[src/rtl/proc_core_if.sv]
`default_nettype none
// ============================================================================
// Module   : proc_core_if
// Brief    : Run/DIN command inputs and Done/p_Q/BusWires status outputs
//            of the multicycle register-datapath processor.
// Revision : 1.0 - initial release
// ============================================================================
interface proc_core_if #(
  parameter int DW = 16
);
  logic          Run;
  logic [DW-1:0] DIN;
  logic          Done;
  logic [1:0]    p_Q;
  logic [DW-1:0] BusWires;

  // Host side: supplies instructions, observes status
  modport master (
    output Run, DIN,
    input  Done, p_Q, BusWires
  );

  // Processor side
  modport slave (
    input  Run, DIN,
    output Done, p_Q, BusWires
  );
endinterface
`default_nettype wire

[src/rtl/proc_core.sv]
`default_nettype none
// ============================================================================
// Module   : proc_core
// Brief    : Multicycle 8-register processor. One instruction is fetched
//            from DIN per Run-qualified T0 and executed over 2-4 steps
//            (mv/mvi/nop in T1, add/sub in T3) over a single shared bus.
// Revision : 1.0 - initial release
// ============================================================================
module proc_core #(
  parameter int DW   = 16,
  parameter int NREG = 8
) (
  input  wire logic    clk,
  input  wire logic    reset_n,
  proc_core_if.slave   bus
);

  typedef enum logic [1:0] {
    T0 = 2'd0,
    T1 = 2'd1,
    T2 = 2'd2,
    T3 = 2'd3
  } step_t;

  localparam logic [2:0] c_op_mv  = 3'b000;
  localparam logic [2:0] c_op_mvi = 3'b001;
  localparam logic [2:0] c_op_add = 3'b010;
  localparam logic [2:0] c_op_sub = 3'b011;

  step_t         r_step;
  step_t         w_step_nxt;
  logic [8:0]    r_ir;
  logic [DW-1:0] r_a;
  logic [DW-1:0] r_g;
  logic [DW-1:0] r_regs [NREG];

  logic [2:0]    w_op;
  logic [2:0]    w_rx;
  logic [2:0]    w_ry;
  logic          w_gout;
  logic          w_dinout;
  logic [2:0]    w_rsel;
  logic          w_rin;
  logic          w_ain;
  logic          w_gin;
  logic          w_irin;
  logic          w_done;
  logic [DW-1:0] w_bus;
  logic [DW-1:0] w_alu;

  assign w_op = r_ir[8:6];
  assign w_rx = r_ir[5:3];
  assign w_ry = r_ir[2:0];

  // Step sequencing and per-step control: exactly one bus source is chosen
  // each step; DIN is the default source (T0 fetch, mvi immediate, nop).
  always_comb begin
    w_step_nxt = r_step;
    w_gout     = 1'b0;
    w_dinout   = 1'b1;
    w_rsel     = w_ry;
    w_rin      = 1'b0;
    w_ain      = 1'b0;
    w_gin      = 1'b0;
    w_irin     = 1'b0;
    w_done     = 1'b0;
    case (r_step)
      T0: begin
        if (bus.Run) begin
          w_irin     = 1'b1;
          w_step_nxt = T1;
        end
      end
      T1: begin
        case (w_op)
          c_op_mv: begin
            w_dinout = 1'b0;
            w_rin    = 1'b1;
            w_done   = 1'b1;
          end
          c_op_mvi: begin
            w_rin  = 1'b1;
            w_done = 1'b1;
          end
          c_op_add, c_op_sub: begin
            w_dinout = 1'b0;
            w_rsel   = w_rx;
            w_ain    = 1'b1;
          end
          default: begin
            // Opcodes 1xx retire here without touching any register
            w_done = 1'b1;
          end
        endcase
        w_step_nxt = w_done ? T0 : T2;
      end
      T2: begin
        w_dinout   = 1'b0;
        w_gin      = 1'b1;
        w_step_nxt = T3;
      end
      default: begin
        w_gout     = 1'b1;
        w_dinout   = 1'b0;
        w_rin      = 1'b1;
        w_done     = 1'b1;
        w_step_nxt = T0;
      end
    endcase
  end

  // Shared bus: G has priority over DIN, which has priority over Rout
  always_comb begin
    if (w_gout)
      w_bus = r_g;
    else if (w_dinout)
      w_bus = bus.DIN;
    else
      w_bus = r_regs[w_rsel];
  end

  // Adder/subtractor; only bit 0 of the opcode distinguishes add from sub
  always_comb begin
    w_alu = w_op[0] ? (r_a - w_bus) : (r_a + w_bus);
  end

  assign bus.BusWires = reset_n ? w_bus : '0;
  assign bus.Done     = w_done;
  assign bus.p_Q      = r_step;

  // Step counter and instruction register
  always_ff @(posedge clk or negedge reset_n) begin
    if (!reset_n) begin
      r_step <= T0;
      r_ir   <= '0;
    end else begin
      r_step <= w_step_nxt;
      if (w_irin)
        r_ir <= bus.DIN[8:0];
    end
  end

  // Datapath registers: A, G and the general register file
  always_ff @(posedge clk or negedge reset_n) begin
    if (!reset_n) begin
      r_a <= '0;
      r_g <= '0;
      for (int i = 0; i < NREG; i++)
        r_regs[i] <= '0;
    end else begin
      if (w_ain)
        r_a <= w_bus;
      if (w_gin)
        r_g <= w_alu;
      if (w_rin)
        r_regs[w_rx] <= w_bus;
    end
  end

endmodule
`default_nettype wire

[src/flat_wrapper.sv]
// flat-port wrapper written by rule: the top's interface ports become plain ports
module proc_core_flat 
#(
  parameter int DW   = 16,
  parameter int NREG = 8
)
  (clk, reset_n, bus_Run, bus_DIN, bus_Done, bus_p_Q, bus_BusWires);
  proc_core_if #(.DW(DW)) bus_i ();
  input  wire logic clk;
  input  wire logic reset_n;
  input wire logic [$bits(bus_i.Run)-1:0] bus_Run;
  input wire logic [$bits(bus_i.DIN)-1:0] bus_DIN;
  output wire logic [$bits(bus_i.Done)-1:0] bus_Done;
  output wire logic [$bits(bus_i.p_Q)-1:0] bus_p_Q;
  output wire logic [$bits(bus_i.BusWires)-1:0] bus_BusWires;
  assign bus_i.Run = bus_Run;
  assign bus_i.DIN = bus_DIN;
  assign bus_Done = bus_i.Done;
  assign bus_p_Q = bus_i.p_Q;
  assign bus_BusWires = bus_i.BusWires;
  proc_core #(.DW(DW), .NREG(NREG)) u_core (.clk(clk), .reset_n(reset_n), .bus(bus_i));
endmodule
[config.mk]
export PLATFORM = asap7
export DESIGN_NAME = proc_core_flat
export DESIGN_NICKNAME = d
export VERILOG_FILES = /design/src/rtl/proc_core_if.sv /design/src/rtl/proc_core.sv /design/src/flat_wrapper.sv
export SDC_FILE = /design/constraint.sdc
export NUM_CORES = 1
export LEC_CHECK = 0
export BUFFER_PORTS_ARGS = -buffer_cell BUFx2_ASAP7_75t_R
export CAP_MARGIN = 20
export CORE_MARGIN = 0.5
export CORE_UTILIZATION = 45
export CORNER = TC
export CTS_CLUSTER_DIAMETER = 20
export DETAILED_ROUTE_END_ITERATION = 8
export GPL_TIMING_DRIVEN = 1
export PLACE_DENSITY = 0.64
export SLEW_MARGIN = 20
export SYNTH_ARGS = -nofsm -noshare
export SYNTH_HDL_FRONTEND = slang
export SYNTH_SLANG_ARGS = --single-unit
[constraint.sdc]
# times in ps, capacitances in fF
create_clock -name clk -period 1273 [get_ports clk]
set_input_delay 63.65 -clock clk [delete_from_list [all_inputs] [get_ports clk]]
set_output_delay 63.65 -clock clk [all_outputs]
set_load 2 [all_outputs]
-- After elaboration in Yosys (flattened, before gate mapping)
Cells that the tools add are included.
- add/subtract/negate cells: 2
- $lt $le $gt $ge: 3
- eq/ne operators: 6
- muxes and demuxes: 27
- bitwise gates (word level): 2
- reduce and logical (&&, ||, !) cells: 8
- operator list (cell ; count):
    128-bit bitwise mux ; 1
    16-bit 2-to-1 mux ; 7
    16-bit binary-select mux with 3-bit select ; 1
    16-bit demux with 3-bit select ; 1
    16-bit adder ; 1
    16-bit subtractor ; 1
    1-bit 2-to-1 mux ; 9
    4-bit greater-or-equal comparator, second input constant ; 2
    3-bit inverter with 4-bit output ; 2
    3-bit by 2-bit equality test with 1-bit output, second input constant ; 2
    3-bit 2-to-1 mux ; 2
    1-bit case mux with 2 select lines ; 3
    2-bit case mux with 3 select lines ; 1
    2-bit OR reduction ; 3
    3-bit OR reduction ; 2
    4-bit by 1-bit < comparator with 1-bit output, second input constant ; 1
    2-bit 2-to-1 mux ; 2
    3-bit by 1-bit equality test with 1-bit output, second input constant ; 1
    3-bit logical NOT ; 1
    2-bit by 1-bit equality test with 1-bit output, second input constant ; 1
    2-bit equality test, second input constant ; 1
    2-bit logical NOT ; 1
    2-bit inequality test, second input constant ; 1
    1-bit logical AND ; 1
- bits in registers: 171
- input port bits: 19
- output and inout port bits: 19
- word-level logic and storage cells: 60

-- Depth between registers and ports, before layout
Gate-level depths: netlist of the first run.
- word-level depth: 12
- gate-level depth with buffers: 20
- mapped depth without buffers: 16

-- Least setup slack after synthesis of the first run
Ideal clock, no wire load.
- path kind: reg-to-reg
- start: register u_core.r_step[0], in the netlist u_core.bus.p_Q[0]
- end: register u_core.r_g[15]
- library setup time: 19.2 ps
- data arrival time: 631.7 ps
- required time: 1253.8 ps
- setup slack: 622.0 ps
- stages on the path, launching flop included: 20
- path buffers: 5
- period minus slack after synthesis: 651.0 ps
- cells stage by stage: DFFASRHQNx1 BUFx6f OR2x6 OA21x2 BUFx3 BUFx3 BUFx2 BUFx2 OR3x1 AO32x1 OR4x1 NAND2x1 NOR2x1 AND5x1 OR5x1 XOR2x2 AND2x2 AND3x1 AO32x1 OA31x2
- word-level cells in the longest chain between the ends: 10
- elaborated cells between the ends (all ways): 16
- classes of those cells: 2 x add/sub; 2 x eq/ne; 9 x mux; 1 x bitwise; 2 x reduce/logical
- ends and longest elaborated chain (element ; line ; text):
    from (decl) ; proc_core.sv:30 ; step_t r_step;
    from (signal assigned) ; proc_core.sv:137 ; r_step <= w_step_nxt;
    2-bit by 1-bit equality test with 1-bit output ; proc_core.sv:67 ; case (r_step)
    3-bit 2-to-1 mux ; proc_core.sv:67 ;
    3-bit inverter with 4-bit output (not written as such) ; proc_core.sv:119 ; w_bus = r_regs[w_rsel];
    16-bit binary-select mux with 3-bit select ; proc_core.sv:119 ;
    16-bit 2-to-1 mux (not written as such) (2 in a row) ; proc_core.sv:119 ;
    16-bit 2-to-1 mux ; proc_core.sv:116 ; else if (w_dinout)
    16-bit 2-to-1 mux ; proc_core.sv:114 ; if (w_gout)
    16-bit adder / 16-bit subtractor (equally long branches) ; proc_core.sv:124 ; w_alu = w_op[0] ? (r_a - w_bus) : (r_a + w_bus);
    16-bit 2-to-1 mux ; proc_core.sv:124 ;
    to (signal assigned) ; proc_core.sv:154 ; r_g <= w_alu;
    to (decl) ; proc_core.sv:34 ; logic [DW-1:0] r_g;
Parallel ways exist; a longest one is shown, timed or not. The select of a mux whose other input is x is not followed.
A chain may end at the register's enable or synchronous reset.

-- Final worst setup path of the first run
Same ends and word-level chain as after synthesis.

==> impl_metrics.tcl, run 1 <==
set metrics [dict create \
    fp.coreArea_um2 371 \
    wl_per_cell_um 2.89 \
    max-cap-violations 0 \
    drcViolationCount 0 \
    drv_slew 0 \
    netlist_top_cells_area "DFFASRHQNx1 38%, OA21x2 8.1%, AO21x1 6.5%, NOR2x1 5.1%, NAND2x1 4.8%" \
    final_net_count 1382 \
    ctsHtreeMaxLevel 4 \
    endpoint_kind "flop" \
    synth_area_per_cell_um2 0.139 \
    n_fill_cell 1910 \
    dp_slack_ps 401 \
    dieArea_um2 415 \
    crit_required_ps 1342 \
    r2r_setup_slack_ps 384 \
    fin_skew_ps 7.04 \
    status "complete, no violations" \
    drive_gt1_share_pct 28.7 \
    worstReg2RegEnd "u_core.r_g[15]" \
    yosys.area.top_type_share_pct 38.4 \
    start_kind "flop" \
    syn_area_um2 169 \
    cts_root_buffer "BUFx4" \
    p_per_area_mw_per_mm2 7530 \
    rsz0062_at_grt "no" \
    post-synth-top-count-cell "DFFASRHQNx1" \
    synthCells 1215 \
    clkPwrFrac_pct 10.2 \
    ys_seq_area_share_pct 38.4 \
    drtIter0Drc 325 \
    period_needed_ps 889 \
    dr.pass1.iters 5 \
    grt.overflow.total 0 \
    r2r.worst_path.cells 14 \
    placed_cell_area_um2 176 \
    cp.arrival_ps 958 \
    worst-path-max-fanout 28 \
    cts-buffers-inserted 17 \
    cts_tree "done" \
    setup_viol 0 \
    gp_congestion 0.600 \
    die_h_um 20.4 \
    fin_crit_sh_pct 69.8 \
    path_clk_slew_ps 19 \
    grt_first_pass_wirelength_mm 6.43 \
    insertion_delay_ps 90 \
    timing.final.ws_setup_ps 384 \
    power_frac_comb_pct 64.8 \
    dp_hpwl_mm 2.95 \
    boundaryPins 38 \
    core.rowCount 71 \
    fin_setup_tns_ps 0 \
    ys_top_cells_by_count "171 x DFFASRHQNx1, 134 x OA21x2, 126 x AO21x1" \
    criticalPathCategory "flop to flop" \
    drt_wl_total_mm 4.38 \
    seq_power_share_pct 25.0 \
    p_leak_nw 118 \
    swShare_pct 44.5 \
    final_cells 1516 \
    vdd_ir_drop_max_uv 1830 \
    start_util_pct 45.6 \
    min_path_type "primary input to async pin" \
    cts.sinks 171 \
    worstMarginPinSlew_ps 245 \
    placed_cells 1471 \
    synth-seq-cells 171 \
    netlist.top_cell.by_area "DFFASRHQNx1" \
    intPower_mw 0.767 \
    p_switching_mw 0.616 \
    grt_pass1_vias 10800 \
    final_util_pct 49.6 \
    clockBufferDepth 2 \
    async_flop_share_pct 100 \
    ys_warn_count 1 \
    ys.flop_type "DFFASRHQNx1" \
    startpoint "u_core.bus.p_Q[0]" \
    maxSlewHeadroom_pct 23.4 \
    antenna_cells 0 \
    area.growth.synth_to_final_pct 8.71 \
    portBuffers 37 \
    grt_util_all_layers_pct 12.7 \
    drtAntennaViolNets 0 \
    final_area_um2 184 \
    grt_max_degree 121 \
    rr_startpoint "u_core.bus.p_Q[0]" \
    holdWs_ps 11.9 \
    endpoint "u_core.r_g[15]" \
    vias 12800 \
    clock.fmax_mhz 1120 \
    finalHoldViolations 0 \
    ys_types 49 \
    power_mw 1.38 \
    vias_per_cell 8.43 \
    die_w_um 20.4 \
]
-- critical path, stage by stage, from the launching register on --
cell         delay (ps)
DFFASRHQNx1         119
NOR2x2               84
AND3x1               96
NOR2x1               77
AOI211x1             50
OR3x1                49
AO222x2              60
OR5x1                71
OA21x2               35
XOR2x2               36
XNOR2x1              28
OR5x1                52
OAI21x1              29
AO32x1               34
OA31x2               27
-- cells in the final DEF (no fill, tap or decap), types with 22 or more instances in the layout --
cell type,count
DFFASRHQNx1,171
TIEHIx1,171
OA21x2,134
AO21x1,126
NOR2x1,99
NAND2x1,92
AND3x1,62
AND2x2,57
INVx1,49
BUFx2,48
OR3x1,35
XNOR2x2,28
OR4x1,26
OA211x2,22
-- area by class of cell --
cell class | count | area (µm²) | area share [%]
Tie cell | 171 | 7.48 | 4.07
Multi-Input combinational cell | 895 | 94.1 | 51.2
Inverter | 49 | 2.14 | 1.17
Clock inverter | 13 | 2.60 | 1.41
Clock buffer | 19 | 3.72 | 2.02
Timing Repair Buffer | 56 | 4.69 | 2.56
Sequential cell | 171 | 64.8 | 35.3
Tap cell | 142 | 4.14 | 2.25
-- kinds of logic (layout without fill, tap and decap cells) --
kind of cell,count (synthesis),count (layout),synth area share (%)
buffers and inverters,148,137,5.93
AO/OA/AOI/OAI,416,416,27.7
adder cells (fa/ha/maj),6,6,0.552
AND/OR/NAND/NOR,432,432,23.6
XOR/XNOR,41,41,3.91
flip-flops,171,171,38.4
other,1,171,0.0259
-- worst min-delay path by stage --
stage	endpoint	startpoint	slack [ps]
floorplan	u_core.bus.p_Q[0]	reset_n	42
global placement	u_core.r_g[1]	u_core.r_g[1]	61
detailed placement	u_core.r_g[1]	u_core.r_g[1]	61
CTS	u_core.r_g[15]	reset_n	2
global route	u_core.r_ir[5]	bus_DIN[5]	8
finish	u_core.r_g[15]	reset_n	12
-- sequential cells by signal, summed over array words and instances, names as in the netlist --
signal          cells
u_core.bus.p_Q      2
u_core.r_regs     128
u_core.r_a         16
u_core.r_ir         9
u_core.r_g         16
-- timing repair --
item / in CTS / in global routing
endpoints found under the hold margin: 43 / 3
hold buffers: 11 / 1
setup endpoints to repair: 0 / 0
setup buffers: 0 / 0
gates resized for setup: 0 / 0
-- layer usage --
layer | part of all wire, % | routed length (µm) | up-vias | track usage [%]
M7 | 0 | 0 | - | 0
M1 | - | - | 4434 | -
M3 | 49 | 2130 | 950 | 25.0
M4 | 12 | 534 | 50 | 3.51
M2 | 38 | 1660 | 7344 | 32.1
M5 | 1.2 | 53 | 2 | 1.74
M6 | 0 | 0 | 2 | 0
-- power groups by stage --
stage	Combinational, mW	Clock, mW	Sequential (mW)
finish	0.896	0.140	0.346
global route	0.931	0.147	0.350
CTS	0.889	0.141	0.345
detailed placement	0.887	0	0.348
global placement	0.882	0	0.349
floorplan	0.815	0	0.322
(Power assumes the default switching activity.)
==> inputs of run 2 (changes only) <==
==> constraint.sdc (replaced) <==
# times in ps, capacitances in fF
create_clock -name clk -period 835 [get_ports clk]
set_input_delay 41.75 -clock clk [delete_from_list [all_inputs] [get_ports clk]]
set_output_delay 41.75 -clock clk [all_outputs]
set_load 2 [all_outputs]
==> impl_metrics.tcl, run 2 (synthesis results as in run 1) <==
set metrics [dict create \
    status "complete, no violations" \
    power_mw 2.13 \
    die_w_um 20.4 \
    cp_common_cell "OA21x2" \
    final_net_count 1418 \
    grt_util_all_layers_pct 12.7 \
    grt_pass1_vias 10900 \
    gp_congestion 0.589 \
    fin_crit_sh_pct 93.8 \
    crit_required_ps 910 \
    dp_hpwl_mm 3.02 \
    max-cap-violations 0 \
    drtAntennaViolNets 0 \
    cts_root_buffer "BUFx4" \
    postCtsSetupRepairBufs 0 \
    path_buf_inv 1 \
    criticalPathCategory "flop to flop" \
    grt.overflow.total 0 \
    worst-path-max-fanout 30 \
    vias_per_cell 8.28 \
    worstMarginPinSlew_ps 226 \
    crit_chain "AND2x4 -> AND3x1 -> BUFx3 -> OA21x2 -> OA21x2 -> OR4x1 -> OAI21x1 -> OR5x1 -> OA21x2 -> XOR2x2 -> XNOR2x1 -> OR5x1 -> OAI21x1 -> AO32x1 -> OA31x2" \
    boundaryPins 38 \
    critical-path-top-delay-family "simple AND/OR/NAND/NOR gates" \
    placed_cell_area_um2 178 \
    cp_slowest_cell "DFFASRHQNx1" \
    vdd_ir_drop_max_uv 2860 \
    cpPeakStageDelay_ps 90 \
    dp_slack_ps 77.9 \
    drtIter0Drc 405 \
    cts_repair_resize_count 0 \
    drv_slew 0 \
    holdWs_ps 5.93 \
    timing.final.ws_setup_ps 51.6 \
    largest_register_ffs 128 \
    path_clk_slew_ps 19 \
    p_per_area_mw_per_mm2 11400 \
    antenna_cells 0 \
    wl_per_cell_um 2.81 \
    min_path_type "primary input to flop" \
    endpoint_kind "flop" \
    finalHoldViolations 0 \
    layout_common_cells "171 x DFFASRHQNx1, 171 x TIEHIx1, 134 x OA21x2, 126 x AO21x1, 99 x NOR2x1" \
    m2Wirelength_mm 1.63 \
    clockBufferDepth 2 \
    maxSlewHeadroom_pct 29.2 \
    fin_setup_tns_ps 0 \
    p_leak_nw 122 \
    portBuffers 37 \
    cts.sinks 171 \
    core.rowCount 71 \
    start_util_pct 45.6 \
    dieArea_um2 415 \
    rsz0062_at_grt "no" \
    drive_gt1_share_pct 30.5 \
    grt_max_degree 107 \
    routed-wl-m3_mm 2.13 \
    drt_wl_total_mm 4.36 \
    dr.pass1.iters 4 \
    cts_tree "done" \
    final_area_um2 186 \
    fin_skew_ps 14.0 \
    cts-buffers-inserted 17 \
    period_needed_ps 783 \
    regMostFlops "u_core.r_regs" \
    area.growth.synth_to_final_pct 10.1 \
    die_h_um 20.4 \
    clock.fmax_mhz 1280 \
    grt_first_pass_wirelength_mm 6.42 \
    start_kind "flop" \
    reg_top3 "u_core.r_regs x128, u_core.r_a x16, u_core.r_g x16" \
    fp.coreArea_um2 371 \
    cp.arrival_ps 858 \
    vias 12800 \
    drcViolationCount 0 \
    insertion_delay_ps 97 \
    setup_viol 0 \
    ctsHtreeMaxLevel 4 \
    wl_m4_um 545 \
    postCtsHoldBufs 24 \
]
run 2: cell types whose count changed in the layout (fill, tap and decap cells not counted), sizes merged:
cell,previous run,this run
INV,57,58
CKINVDC,5,4
BUF,75,110
run 2: per-layer routing:
metal	track usage [%]	up-vias	part of all wire (%)
M6	0	0	0
M4	3.87	62	13
M1	-	4504	-
M7	0	-	0
M2	31.3	7333	37
M5	2.02	0	1.3
M3	25.2	949	49
run 2: tightest hold or removal path: cells and delay by family:
| family | cells | cell delay (ps) |
|---|---|---|
| buffers and inverters | 1 | 16 |
| and+or+nand+nor | 1 | 21 |
| AOI/OAI and AO/OA | 2 | 37 |
run 2: layout make-up:
cell class	count	area, µm²
sequential	171	64.8
clock inverter	13	2.16
inverter	49	2.14
tap	142	4.14
tie	171	7.48
fill	1916	185
clock buffer	18	3.57
multi-input combinational	895	94.1
timing repair buffer	92	7.67
run 2: final timing paths:
path	startpoint	to	slack (ps)	depth (start not counted)
setup / recovery	u_core.r_ir[8]	u_core.r_g[15]	52	15
setup reg to reg	u_core.r_ir[8]	u_core.r_g[15]	52	15
min in group asynchronous	reset_n	u_core.bus.p_Q[0]	14	4
hold / removal	bus_DIN[11]	u_core.r_a[11]	6	4
hold reg to reg	u_core.r_g[1]	u_core.r_g[1]	62	1
max in group asynchronous	reset_n	u_core.r_regs[122]	690	6
run 2: per-stage QoR:
| step | utilization, % | instances |
|---|---|---|
| after floorplan | - | 1385 |
| after global placement | 48.1 | 1495 |
| after detailed placement | 48.1 | 1495 |
| after CTS | 50.1 | 1550 |
| after global routing | 50.2 | 1551 |
| final | 50.2 | 1551 |
run 2: where the power goes:
group | leakage (nW) | switching [mW] | internal, mW
logic | 85.1 | 0.720 | 0.690
registers | 29.5 | 0.114 | 0.398
clock network | 6.96 | 0.105 | 0.0984
==> inputs of run 3 (changes only) <==
--- a/config.mk
+++ b/config.mk
@@ -13,7 +13,7 @@
 export CTS_CLUSTER_DIAMETER = 20
 export DETAILED_ROUTE_END_ITERATION = 8
 export GPL_TIMING_DRIVEN = 1
-export PLACE_DENSITY = 0.64
+export PLACE_DENSITY = 0.66
 export SLEW_MARGIN = 20
 export SYNTH_ARGS = -nofsm -noshare
 export SYNTH_HDL_FRONTEND = slang
==> constraint.sdc (replaced) <==
# times in ps, capacitances in fF
create_clock -name clk -period 630 [get_ports clk]
set_input_delay 31.5 -clock clk [delete_from_list [all_inputs] [get_ports clk]]
set_output_delay 31.5 -clock clk [all_outputs]
set_load 2 [all_outputs]
==> impl_metrics.tcl, run 3 (synthesis results as in run 1) <==
set metrics [dict create \
    status "finished, violations left" \
    violations "setup timing" \
    layout_common_cells "171 x DFFASRHQNx1, 171 x TIEHIx1, 135 x OA21x2, 125 x AO21x1, 121 x BUFx3" \
    p_per_area_mw_per_mm2 15600 \
    reg_top3 "u_core.r_regs x128, u_core.r_a x16, u_core.r_g x16" \
    final_net_count 1535 \
    startpoint "u_core.r_ir[0]" \
    clockBufferDepth 2 \
    portBuffers 37 \
    regMostFlops "u_core.r_regs" \
    clock.fmax_mhz 1580 \
    period_needed_ps 632 \
    crit_chain "BUFx3 -> AO21x2 -> BUFx3 -> AO21x1 -> AO33x2 -> OR4x1 -> AO32x1 -> OR3x1 -> OA211x2 -> OR4x1 -> XOR2x2 -> AND3x1 -> AO32x1 -> OA31x2" \
    power_mw 3.09 \
    setup_viol 1 \
    drv_slew 0 \
    grt_first_pass_wirelength_mm 6.72 \
    cp.arrival_ps 700 \
    crit_required_ps 698 \
    grt_pass1_vias 11600 \
    min_path_type "primary input to flop" \
    path_buf_inv 2 \
    drive_gt1_share_pct 36.5 \
    placed_cells 1589 \
    finalHoldViolations 0 \
    dp_slack_ps -7.56 \
    p_leak_nw 139 \
    endpoint_kind "flop" \
    placed_cell_area_um2 187 \
    critical-path-top-delay-family "compound AO/OA/AOI/OAI gates" \
    criticalPathCategory "flop to flop" \
    cp_slowest_cell "DFFASRHQNx1" \
    rr_startpoint "u_core.r_ir[0]" \
    start_kind "flop" \
    dr.pass1.iters 4 \
    vias 13400 \
    rsz0062_at_grt "yes" \
    worst-path-max-fanout 10 \
    maxSlewHeadroom_pct 26.8 \
    vias_per_cell 8.03 \
    antenna_cells 0 \
    final_area_um2 198 \
    holdWs_ps 3.51 \
    ctsHtreeMaxLevel 4 \
    holdCritStartpoint "bus_DIN[3]" \
    final_cells 1669 \
    gp_congestion 0.619 \
    dieArea_um2 415 \
    worstMarginPinSlew_ps 234 \
    boundaryPins 38 \
    cts.sinks 171 \
    core.rowCount 71 \
    largest_register_ffs 128 \
    die_w_um 20.4 \
    cts_tree "done" \
    drcViolationCount 0 \
    wl_per_cell_um 2.68 \
    grt_util_all_layers_pct 13.2 \
    n_fill_cell 1925 \
    path_clk_slew_ps 20 \
    area.growth.synth_to_final_pct 17.4 \
    timing.final.ws_setup_ps -1.85 \
    grt_max_degree 64 \
    dp_hpwl_mm 3.12 \
    insertion_delay_ps 91 \
    grt.overflow.total 0 \
    die_h_um 20.4 \
    start_util_pct 45.6 \
    drt_wl_total_mm 4.48 \
    drtIter0Drc 441 \
    fp.coreArea_um2 371 \
    fin_skew_ps 7.94 \
    cpPeakStageDelay_ps 87 \
    max-cap-violations 0 \
    cts_root_buffer "BUFx4" \
    drtAntennaViolNets 0 \
    vdd_ir_drop_max_uv 4700 \
    cts-buffers-inserted 17 \
    fin_crit_sh_pct 100 \
]
run 3: timing repair:
item	in CTS	in global routing
pin swaps	18	17
gates cloned	6	1
hold buffers	24	3
endpoints found under the hold margin	73	3
setup buffers	10	4
setup endpoints to repair	5	7
run 3: worst reg2reg max path, stage by stage (launching register included):
cell,delay [ps]
DFFASRHQNx1,87
BUFx3,45
AO21x2,42
BUFx3,34
AO21x1,28
AO33x2,38
OR4x1,51
AO32x1,41
OR3x1,41
OA211x2,36
OR4x1,47
XOR2x2,45
AND3x1,26
AO32x1,26
OA31x2,27
run 3: metrics by stage:
stage	setup TNS, ps	utilization [%]
final	-1.85	53.5
after CTS	-0.0634	53.2
after global routing	-18.8	53.5
after floorplan	-19.6	-
after global placement	-0.638	50.5
after detailed placement	-15.7	50.5
run 3: final timing paths:
check,end,slack [ps],cells after the start
min,u_core.r_ir[3],4,4
min reg2reg,u_core.r_g[1],61,1
max in group asynchronous,u_core.r_regs[45],542,3
max reg2reg,u_core.r_g[15],-2,14
min in group asynchronous,u_core.r_g[13],5,3
max,u_core.r_g[15],-2,14
run 3: metal layers:
| metal | share of wire [%] | wire [µm] | up-vias | track usage [%] |
|---|---|---|---|---|
| M4 | 12 | 551 | 70 | 3.06 |
| M2 | 37 | 1660 | 7535 | 32.9 |
| M6 | 0 | 0 | 0 | 0 |
| M1 | - | - | 4744 | - |
| M3 | 49 | 2210 | 1050 | 26.6 |
| M7 | 0 | 0 | - | 0 |
| M5 | 1.3 | 57 | 0 | 1.70 |
run 3: area by class of cell:
type / count / area [µm²] / area share (%)
Inverter: 49 / 2.14 / 1.08
Tie cell: 171 / 7.48 / 3.77
Timing Repair Buffer: 207 / 18.6 / 9.37
Tap cell: 142 / 4.14 / 2.09
Multi-Input combinational cell: 897 / 95.0 / 47.9
Clock inverter: 11 / 2.29 / 1.15
Sequential cell: 171 / 64.8 / 32.7
Clock buffer: 21 / 3.89 / 1.96
run 3: power by group:
group	internal (mW)	total (mW)	leakage (nW)	switching (mW)
combinational	1.13	2.14	103	1.01
sequential	0.527	0.677	29.5	0.150
clock	0.138	0.278	7.27	0.140
